===== src/rtl/benes_route_scheduler_if.sv =====
// Bundle between the route requesters and benes_route_scheduler.
// master: requester side (drives requests, observes grants/completions)
// slave : scheduler side
interface benes_route_scheduler_if #(
    parameter int N_REQ = 4,
    parameter int SEL_W = 5
);
    localparam int GW = (N_REQ > 1) ? $clog2(N_REQ) : 1;

    logic [N_REQ-1:0]       req_valid;
    logic [N_REQ*SEL_W-1:0] req_module_sel;
    logic [N_REQ*SEL_W-1:0] req_slot_sel;
    logic [N_REQ-1:0]       req_ready;
    logic [N_REQ-1:0]       req_done;
    logic [N_REQ-1:0]       req_err;
    logic [SEL_W-1:0]       o_module_select;
    logic [SEL_W-1:0]       o_slot_select;
    logic                   o_cfg_load;
    logic                   o_busy;
    logic [GW-1:0]          o_grant_id;
    logic [31:0]            o_busy_cycles;

    modport master (
        output req_valid, req_module_sel, req_slot_sel,
        input  req_ready, req_done, req_err, o_module_select, o_slot_select,
               o_cfg_load, o_busy, o_grant_id, o_busy_cycles
    );

    modport slave (
        input  req_valid, req_module_sel, req_slot_sel,
        output req_ready, req_done, req_err, o_module_select, o_slot_select,
               o_cfg_load, o_busy, o_grant_id, o_busy_cycles
    );
endinterface


===== src/rtl/benes_route_scheduler.sv =====
// benes_route_scheduler: round-robin arbiter that sequences one route at a
// time into the shared Benes interconnect (latch selects, load, wait for the
// network latency, then acknowledge the granted requester).
// Optional macro BENES_SCHED_PERF_EN adds a saturating busy-cycle counter.
//
// state | meaning
// IDLE  | round-robin pick, accept one request
// CFG   | selects presented with o_cfg_load strobe
// WAIT  | down-count the network latency
// DONE  | done (and err) pulse to the granted requester
module benes_route_scheduler #(
    parameter int N_REQ     = 4,
    parameter int NUM_SLOT  = 20,
    parameter int SEL_W     = 5,
    parameter int BENES_LAT = 4
) (
    input logic                   clk,
    input logic                   rst_n,
    benes_route_scheduler_if.slave bus
);
    localparam int GW = (N_REQ > 1) ? $clog2(N_REQ) : 1;
    localparam int CW = (BENES_LAT > 1) ? $clog2(BENES_LAT) : 1;

    typedef enum logic [1:0] {IDLE, CFG, WAIT, DONE} state_t;

    state_t           state_q, state_d;
    logic [GW-1:0]    ptr_q, ptr_d;
    logic [GW-1:0]    grant_q, grant_d;
    logic [SEL_W-1:0] mod_q, mod_d, slot_q, slot_d;
    logic             err_q, err_d;
    logic [CW-1:0]    cnt_q, cnt_d;

    logic             found;
    logic [GW-1:0]    pick;
    logic [GW:0]      rr_sum;
    logic [SEL_W-1:0] mod_arr  [N_REQ];
    logic [SEL_W-1:0] slot_arr [N_REQ];
    logic             pick_err;

    for (genvar g = 0; g < N_REQ; g++) begin : g_unpack
        assign mod_arr[g]  = bus.req_module_sel[g*SEL_W +: SEL_W];
        assign slot_arr[g] = bus.req_slot_sel[g*SEL_W +: SEL_W];
    end

    // Round-robin search: first valid requester at or after the pointer
    always_comb begin
        found  = 1'b0;
        pick   = '0;
        rr_sum = '0;
        for (int k = 0; k < N_REQ; k++) begin
            rr_sum = {1'b0, ptr_q} + (GW+1)'(k);
            if (rr_sum >= (GW+1)'(N_REQ)) begin
                rr_sum = rr_sum - (GW+1)'(N_REQ);
            end
            if (!found && bus.req_valid[rr_sum[GW-1:0]]) begin
                found = 1'b1;
                pick  = rr_sum[GW-1:0];
            end
        end
    end

    // Either select outside the routable range sends the request down the error path
    assign pick_err = ({1'b0, mod_arr[pick]}  >= (SEL_W+1)'(NUM_SLOT)) ||
                      ({1'b0, slot_arr[pick]} >= (SEL_W+1)'(NUM_SLOT));

    // Next-state and output decode
    always_comb begin
        state_d = state_q;
        ptr_d   = ptr_q;
        grant_d = grant_q;
        mod_d   = mod_q;
        slot_d  = slot_q;
        err_d   = err_q;
        cnt_d   = cnt_q;

        bus.req_ready  = '0;
        bus.req_done   = '0;
        bus.req_err    = '0;
        bus.o_cfg_load = 1'b0;
        bus.o_busy     = (state_q != IDLE);

        case (state_q)
            IDLE: begin
                if (found) begin
                    bus.req_ready = N_REQ'(1) << pick;
                    grant_d = pick;
                    ptr_d   = (pick == GW'(N_REQ-1)) ? '0 : pick + GW'(1);
                    err_d   = pick_err;
                    if (pick_err) begin
                        state_d = DONE;
                    end else begin
                        // selects only change on a legal route, so an illegal request leaves them intact
                        mod_d   = mod_arr[pick];
                        slot_d  = slot_arr[pick];
                        state_d = CFG;
                    end
                end
            end
            CFG: begin
                bus.o_cfg_load = 1'b1;
                cnt_d   = CW'(BENES_LAT - 1);
                state_d = WAIT;
            end
            WAIT: begin
                if (cnt_q == '0) begin
                    state_d = DONE;
                end else begin
                    cnt_d = cnt_q - CW'(1);
                end
            end
            DONE: begin
                bus.req_done = N_REQ'(1) << grant_q;
                bus.req_err  = err_q ? (N_REQ'(1) << grant_q) : '0;
                state_d = IDLE;
            end
            default: state_d = IDLE;
        endcase
    end

    // State and datapath registers
    always_ff @(posedge clk or negedge rst_n) begin
        if (!rst_n) begin
            state_q <= IDLE;
            ptr_q   <= '0;
            grant_q <= '0;
            mod_q   <= '0;
            slot_q  <= '0;
            err_q   <= 1'b0;
            cnt_q   <= '0;
        end else begin
            state_q <= state_d;
            ptr_q   <= ptr_d;
            grant_q <= grant_d;
            mod_q   <= mod_d;
            slot_q  <= slot_d;
            err_q   <= err_d;
            cnt_q   <= cnt_d;
        end
    end

    assign bus.o_module_select = mod_q;
    assign bus.o_slot_select   = slot_q;
    assign bus.o_grant_id      = grant_q;

`ifdef BENES_SCHED_PERF_EN
    logic [31:0] busy_cnt_q;

    // Saturating count of cycles spent outside IDLE
    always_ff @(posedge clk or negedge rst_n) begin
        if (!rst_n) begin
            busy_cnt_q <= '0;
        end else if (state_q != IDLE && busy_cnt_q != 32'hFFFF_FFFF) begin
            busy_cnt_q <= busy_cnt_q + 32'd1;
        end
    end

    assign bus.o_busy_cycles = busy_cnt_q;
`else
    assign bus.o_busy_cycles = '0;
`endif
endmodule


===== src/flat_wrapper.sv =====
// flat-port wrapper written by rule: the top's interface ports become plain ports
module benes_route_scheduler_flat 
#(
    parameter int N_REQ     = 4,
    parameter int NUM_SLOT  = 20,
    parameter int SEL_W     = 5,
    parameter int BENES_LAT = 4
)
  (clk, rst_n, bus_req_valid, bus_req_module_sel, bus_req_slot_sel, bus_req_ready, bus_req_done, bus_req_err, bus_o_module_select, bus_o_slot_select, bus_o_cfg_load, bus_o_busy, bus_o_grant_id, bus_o_busy_cycles);
  benes_route_scheduler_if #(.N_REQ(N_REQ), .SEL_W(SEL_W)) bus_i ();
  input logic clk;
  input logic rst_n;
  input wire logic [$bits(bus_i.req_valid)-1:0] bus_req_valid;
  input wire logic [$bits(bus_i.req_module_sel)-1:0] bus_req_module_sel;
  input wire logic [$bits(bus_i.req_slot_sel)-1:0] bus_req_slot_sel;
  output wire logic [$bits(bus_i.req_ready)-1:0] bus_req_ready;
  output wire logic [$bits(bus_i.req_done)-1:0] bus_req_done;
  output wire logic [$bits(bus_i.req_err)-1:0] bus_req_err;
  output wire logic [$bits(bus_i.o_module_select)-1:0] bus_o_module_select;
  output wire logic [$bits(bus_i.o_slot_select)-1:0] bus_o_slot_select;
  output wire logic [$bits(bus_i.o_cfg_load)-1:0] bus_o_cfg_load;
  output wire logic [$bits(bus_i.o_busy)-1:0] bus_o_busy;
  output wire logic [$bits(bus_i.o_grant_id)-1:0] bus_o_grant_id;
  output wire logic [$bits(bus_i.o_busy_cycles)-1:0] bus_o_busy_cycles;
  assign bus_i.req_valid = bus_req_valid;
  assign bus_i.req_module_sel = bus_req_module_sel;
  assign bus_i.req_slot_sel = bus_req_slot_sel;
  assign bus_req_ready = bus_i.req_ready;
  assign bus_req_done = bus_i.req_done;
  assign bus_req_err = bus_i.req_err;
  assign bus_o_module_select = bus_i.o_module_select;
  assign bus_o_slot_select = bus_i.o_slot_select;
  assign bus_o_cfg_load = bus_i.o_cfg_load;
  assign bus_o_busy = bus_i.o_busy;
  assign bus_o_grant_id = bus_i.o_grant_id;
  assign bus_o_busy_cycles = bus_i.o_busy_cycles;
  benes_route_scheduler #(.N_REQ(N_REQ), .NUM_SLOT(NUM_SLOT), .SEL_W(SEL_W), .BENES_LAT(BENES_LAT)) u_core (.clk(clk), .rst_n(rst_n), .bus(bus_i));
endmodule

===== config.mk =====
export PLATFORM = ihp-sg13g2
export DESIGN_NAME = benes_route_scheduler_flat
export DESIGN_NICKNAME = d
export VERILOG_FILES = /design/src/rtl/benes_route_scheduler_if.sv /design/src/rtl/benes_route_scheduler.sv /design/src/flat_wrapper.sv
export SDC_FILE = /design/constraint.sdc
export NUM_CORES = 1
export LEC_CHECK = 0
export BUFFER_PORTS_ARGS = -buffer_cell sg13g2_buf_1
export CAP_MARGIN = 20
export CORE_MARGIN = 24
export CORE_UTILIZATION = 33
export CTS_CLUSTER_DIAMETER = 60
export DETAILED_ROUTE_END_ITERATION = 10
export SLEW_MARGIN = 0
export SYNTH_ARGS = -nofsm -noshare
export SYNTH_HDL_FRONTEND = slang
export SYNTH_SLANG_ARGS = --single-unit

===== constraint.sdc =====
create_clock -name clk -period 2.8 [get_ports clk]
set_input_delay 0.56 -clock clk [delete_from_list [all_inputs] [get_ports clk]]
set_output_delay 0.56 -clock clk [all_outputs]
set_load 0.01 [all_outputs]

Word-level counts from Yosys, hierarchy flattened
Index checks and enable logic that the tools add are counted.
- reduce and logical (&&, ||, !) cells: 15
- magnitude comparators: 11
- mux-type cells: 39
- eq/ne operators: 7
- bitwise logic cells: 2
- shift operators: 2
- add/subtract/negate cells: 9
- operator list (cell ; number):
    $mux 2 ; 13
    $bmux 5 s2 ; 2
    $mux 4 ; 5
    $mux 5 ; 4
    $ge 3x3->1 const B ; 4
    $lt 2x3->1 const B ; 4
    $ge 5x5->1 const B ; 2
    $sub 2x1->2 const B ; 5
    $mux 1 ; 9
    $bmux 1 s2 ; 4
    $pmux 2 s4 ; 1
    $shl 1x2->4 const A ; 2
    $add 2x2->3 const B ; 2
    $eq 2x2->1 const B ; 3
    $reduce_and 2->1 ; 3
    $logic_not 2->1 ; 2
    $ne 2x1->1 const B ; 2
    $pmux 2 s2 ; 1
    $reduce_bool 2->1 ; 2
    $add 2x1->3 const B ; 1
    $ge 2x3->1 const B ; 1
    $logic_and 1x1->1 ; 3
    $logic_not 1->1 ; 3
    $not 2->3 ; 1
    6 further kinds ; 6
- output and inout bits: 58
- bits of input ports: 46
- register bits after elaboration: 19
- word-level logic and storage cells: 92

Depth between registers and ports, before layout
- depth after elaboration: 23
- depth in mapped cells: 10

Worst setup path before layout
Ideal clock, no wire load.
- kind: input port to flip-flop
- start: input bus_req_valid[0]
- end: register u_core.mod_q[0], in the netlist u_core.bus.o_module_select[0]
- stages on the path: 8
- setup time: 0.118 ns
- path buffers: 2
- slack: 0.919 ns
- arrival: 1.763 ns
- cell sequence: mux2_1 -> a221oi_1 -> buf_4 -> mux4_1 -> o21ai_1 -> nand3_1 -> buf_8 -> mux2_1
- longest elaborated chain between the ends: 20
- ends and longest elaborated chain (what ; RTL line ; RTL):
    start: declaration ; flat_wrapper.sv:13 ; input wire logic [$bits(bus_i.req_valid)-1:0] bus_req_valid;
    $bmux 1 s2 ; benes_route_scheduler.sv:55 ; if (!found && bus.req_valid[rr_sum[GW-1:0]]) begin
    $mux 1 (not written as such) ; benes_route_scheduler.sv:55 ;
    $mux 1 ; benes_route_scheduler.sv:55 ;
    $logic_not 1->1 ; benes_route_scheduler.sv:55 ;
    $logic_and 1x1->1 ; benes_route_scheduler.sv:55 ;
    $mux 1 ; benes_route_scheduler.sv:55 ;
    $logic_not 1->1 ; benes_route_scheduler.sv:55 ;
    $logic_and 1x1->1 ; benes_route_scheduler.sv:55 ;
    [... 3 more ...] ; - ;
    $mux 2 ; benes_route_scheduler.sv:55 ;
    $not 2->3 (not written as such) ; benes_route_scheduler.sv:63, benes_route_scheduler.sv:64, benes_route_scheduler.sv:93 ;
    $bmux 5 s2 (on tied branches) ; benes_route_scheduler.sv:63, benes_route_scheduler.sv:93, benes_route_scheduler.sv:64 ;
    $mux 5 (on tied branches) (2 in series) ; benes_route_scheduler.sv:63, benes_route_scheduler.sv:93, benes_route_scheduler.sv:64 ;
    $ge 5x5->1 (on tied branches) ; benes_route_scheduler.sv:63, benes_route_scheduler.sv:64 ;
    $logic_or 1x1->1 ; benes_route_scheduler.sv:63 ; assign pick_err = ({1'b0, mod_arr[pick]} >= (SEL_W+1)'(NUM_SLOT)) ||
    $not 1->1 (no source line) ; - ;
    $reduce_and 3->1 (no source line) ; - ;
    end signal: assignment ; benes_route_scheduler.sv:134 ; mod_q <= mod_d;
    end: declaration ; benes_route_scheduler.sv:29 ; logic [SEL_W-1:0] mod_q, mod_d, slot_q, slot_d;
Parallel ways exist; a longest one is shown, timed or not. The select of a mux whose other input is x is not followed.
A chain may end at the register's enable or synchronous reset.

Final worst setup path
- start: input bus_req_valid[0]
- end: output bus_req_ready[3]
- longest elaborated chain between the ends: 15
- ends and longest elaborated chain (what ; RTL line ; RTL):
    $bmux 1 s2 ; benes_route_scheduler.sv:55 ;
    $mux 1 (not written as such) ; benes_route_scheduler.sv:55 ;
    $mux 1 ; benes_route_scheduler.sv:55 ;
    $logic_not 1->1 ; benes_route_scheduler.sv:55 ;
    $logic_and 1x1->1 ; benes_route_scheduler.sv:55 ;
    $mux 1 ; benes_route_scheduler.sv:55 ;
    $logic_not 1->1 ; benes_route_scheduler.sv:55 ;
    $logic_and 1x1->1 ; benes_route_scheduler.sv:55 ;
    $mux 1 ; benes_route_scheduler.sv:55 ;
    $logic_not 1->1 ; benes_route_scheduler.sv:55 ;
    $logic_and 1x1->1 ; benes_route_scheduler.sv:55 ;
    $mux 2 ; benes_route_scheduler.sv:55 ;
    $shl 1x2->4 ; benes_route_scheduler.sv:85 ; bus.req_ready = N_REQ'(1) << pick;
    $mux 4 * ; benes_route_scheduler.sv:84 ; if (found) begin
    $mux 4 * ; benes_route_scheduler.sv:82 ; case (state_q)
    end: declaration ; flat_wrapper.sv:16 ; output wire logic [$bits(bus_i.req_ready)-1:0] bus_req_ready;
Every way passes the cells marked *; elsewhere a longest branch is shown, timed or not. The select of a mux whose other input is x is not followed.

==> flow_metrics.tcl <==
set metrics [dict create \
    core_um2 6780 \
    cp_max_fo 6 \
    gp_congestion 0.592 \
    crit_arrival_ps 1680 \
    via_per_inst 4.95 \
    grt_pass1_wl_um 9460 \
    path_class "primary input to primary output" \
    drtPass1Iterations 4 \
    grt_max_degree 9 \
    clock_latency_ps 190 \
    hold_path_depth 2 \
    ant_nets 0 \
    slew-limit-headroom 0.866 \
    n_antenna_cell 0 \
    place_hpwl_um 6060 \
    routed_wl_um 6690 \
    pwr_density_cell_nw_per_um2 413 \
    drtIter0Drc 20 \
    wl_per_cell_um 29.2 \
    leakagePower_nw 248 \
    antenna_found_initial 0 \
    skew_ps 8.26 \
    drc 0 \
    fin_crit_sh 0.799 \
    cts_tree "built" \
    io_pins 104 \
    hp-class "flip-flop to flip-flop" \
    p_int_w 0.000862 \
    tightest_slew_ps 335 \
    synth_area_um2 2420 \
    fin_ws_ps 564 \
    cts_root_buf "buf_4" \
    fin_crit_ps 2240 \
    outcome "finished clean" \
    netSwitchingPower_w 0.000370 \
    synth-seq-area-share 0.385 \
    die_y_um 134 \
    reg2reg_setup_slack_ps 810 \
    vias 1133 \
    yosysTopAreaCellShare 0.385 \
    grt_setup_unrepaired "no" \
    cp-end-kind "primary output" \
    die_x_um 134 \
    worstHoldStart "u_core.bus.o_module_select[4]" \
    fmax_ghz 0.447 \
    setup-tns-final_ps 0 \
    rr_startpoint "u_core.ptr_q[1]" \
    nWellTaps 0 \
    fill_cells 428 \
    cts_buffers 5 \
    finalHoldViolations 0 \
    fp-row-count 21 \
    drive_gt1_frac 0.0262 \
    yosys-top-cells-area "dfrbpq_1 39%, mux4_1 16%, buf_1 10%" \
    grt_usage 0.0507 \
    whs_endpoint "u_core.bus.o_module_select[4]" \
    max_cap_viol_count 0 \
    dieArea_um2 17800 \
    reg2regPathDepth 9 \
    synth-seq-cells 19 \
    synth_ff_type "dfrbpq_1" \
    setup_viol 0 \
    holdBufCountCts 0 \
    cts_resized 0 \
    start_kind "primary input" \
    ir_drop_mv 2.97 \
    dp_slack_ps 427 \
    gr-total-overflow 0 \
    multi_input_area_um2 1090 \
    avgSynthCellArea_um2 16.2 \
    initial_core_util 0.356 \
    drv_slew 0 \
    grt_pass1_vias 1251 \
    seqCellArea_um2 931 \
    r2r-end "u_core.bus.o_slot_select[1]" \
    pwr-share-comb 0.416 \
    postSynthCellCount 149 \
    cts_setup_buffers 0 \
    cts.sinks 19 \
    syn2layout_area_growth_pct 23.4 \
    cts.reportedPaths.clkPinSlew_ps 50 \
    swShare 0.300 \
    synth_cell_types 25 \
    yosys_warnings 1 \
    clk_path_buf_depth 2 \
    h-tree-depth 2 \
    num-nets-final 276 \
    seqPwrFrac 0.480 \
    p_clk_frac 0.105 \
    io_buffers 71 \
    yosysMostFrequentCell "buf_1" \
    required_ps 2240 \
    fanout_violations 0 \
    synth_largest_area_cell "dfrbpq_1" \
    yosys-top-cells-count "34 x buf_1, 19 x dfrbpq_1, 15 x nor2_1" \
]
==> cell families (layout without fill, tap and decap cells) <==
kind of cell | Yosys count | in the layout | share of synthesized area
buffers and inverters | 49 | 98 | 0.160
other | 1 | 32 | 0.00300
multiplexers | 19 | 19 | 0.225
AO/OA/AOI/OAI | 20 | 20 | 0.0848
XOR/XNOR | 1 | 1 | 0.00601
flip-flops | 19 | 19 | 0.385
AND/OR/NAND/NOR | 40 | 40 | 0.136
==> worst max-delay path by stage <==
stage	from	to	slack [ps]	depth (start not counted)
2_1_floorplan	bus_req_valid[0]	u_core.bus.o_module_select[0]	920	8
3_3_place_gp	bus_req_valid[0]	u_core.bus.o_module_select[2]	480	10
3_5_place_dp	bus_req_valid[0]	u_core.bus.o_module_select[1]	430	10
4_1_cts	bus_req_valid[0]	bus_req_ready[3]	530	8
5_1_grt	bus_req_valid[0]	bus_req_ready[3]	440	8
6_report	bus_req_valid[0]	bus_req_ready[3]	560	8
==> area by class of cell <==
class,count,area share
clock buffers,5,0.0243
clock inverters,1,0.00182
inverters,10,0.0182
multi-input cells,80,0.366
flip-flops and latches,19,0.312
tie cells,32,0.0779
repair buffers,82,0.200
==> power by group through the flow <==
stage	sequential, W	clock, W	combinational, W
after CTS	0.000593	0.000131	0.000521
final	0.000591	0.000129	0.000513
after global placement	0.000595	0	0.000518
after global routing	0.000604	0.000143	0.000574
after floorplan	0.000601	0	0.000380
after detailed placement	0.000598	0	0.000520
==> placed cells by master, fill, tap and decap left out <==
cell | netlist | final
nand3_1 | 4 | 4
xnor2_1 | 1 | 1
a221oi_1 | 3 | 3
nor3_1 | 4 | 4
a22oi_1 | 2 | 2
nor2b_1 | 4 | 4
tielo | 1 | 32
o21ai_1 | 7 | 7
mux2_1 | 9 | 9
or2_1 | 2 | 2
mux4_1 | 10 | 10
a21o_1 | 1 | 1
nor2_1 | 15 | 15
nand2_1 | 6 | 6
a21oi_1 | 7 | 7
nor4_1 | 1 | 1
nand2_2 | 1 | 1
buf_4 | 2 | 5
inv_1 | 10 | 11
buf_1 | 34 | 82
dfrbpq_1 | 19 | 19
nand2b_1 | 2 | 2
and2_1 | 1 | 1
==> per-layer routing <==
| layer | track usage | routed length (um) | vias to the layer above |
|---|---|---|---|
| Metal5 | 0 | 0 | - |
| Metal4 | 0 | 55 | 0 |
| Metal3 | 0.0880 | 3160 | 19 |
| Metal2 | 0.118 | 3470 | 479 |
| Metal1 | - | - | 635 |
==> state kept, by name, indices dropped and copies added, names as in the netlist <==
| signal | cells |
|---|---|
| u_core.err_q | 1 |
| u_core.ptr_q | 2 |
| u_core.bus.o_slot_select | 5 |
| u_core.bus.o_module_select | 5 |
| u_core.cnt_q | 2 |
| u_core.state_q | 2 |
| u_core.bus.o_grant_id | 2 |
==> worst max-delay path, cell delays in order <==
cell and delay [ps]:
buf_1 80, mux2_1 120, a221oi_1 140, buf_1 230, buf_1 200, nand2_1 140
nor2_1 90, buf_1 110
==> metrics by stage <==
| stage | util | instances | hold WS, ps | area (um2) | power [W] |
|---|---|---|---|---|---|
| final | 0.440 | 229 | 299 | 2980 | 0.00123 |
| after detailed placement | 0.428 | 223 | 274 | 2900 | 0.00112 |
| after CTS | 0.440 | 229 | 295 | 2980 | 0.00125 |
| after global placement | 0.428 | 223 | 280 | 2900 | 0.00111 |
| after floorplan | - | 180 | 286 | 2640 | 0.000981 |
| after global routing | 0.440 | 229 | 326 | 2980 | 0.00132 |
No activity file was read; power rests on OpenSTA's default activity.
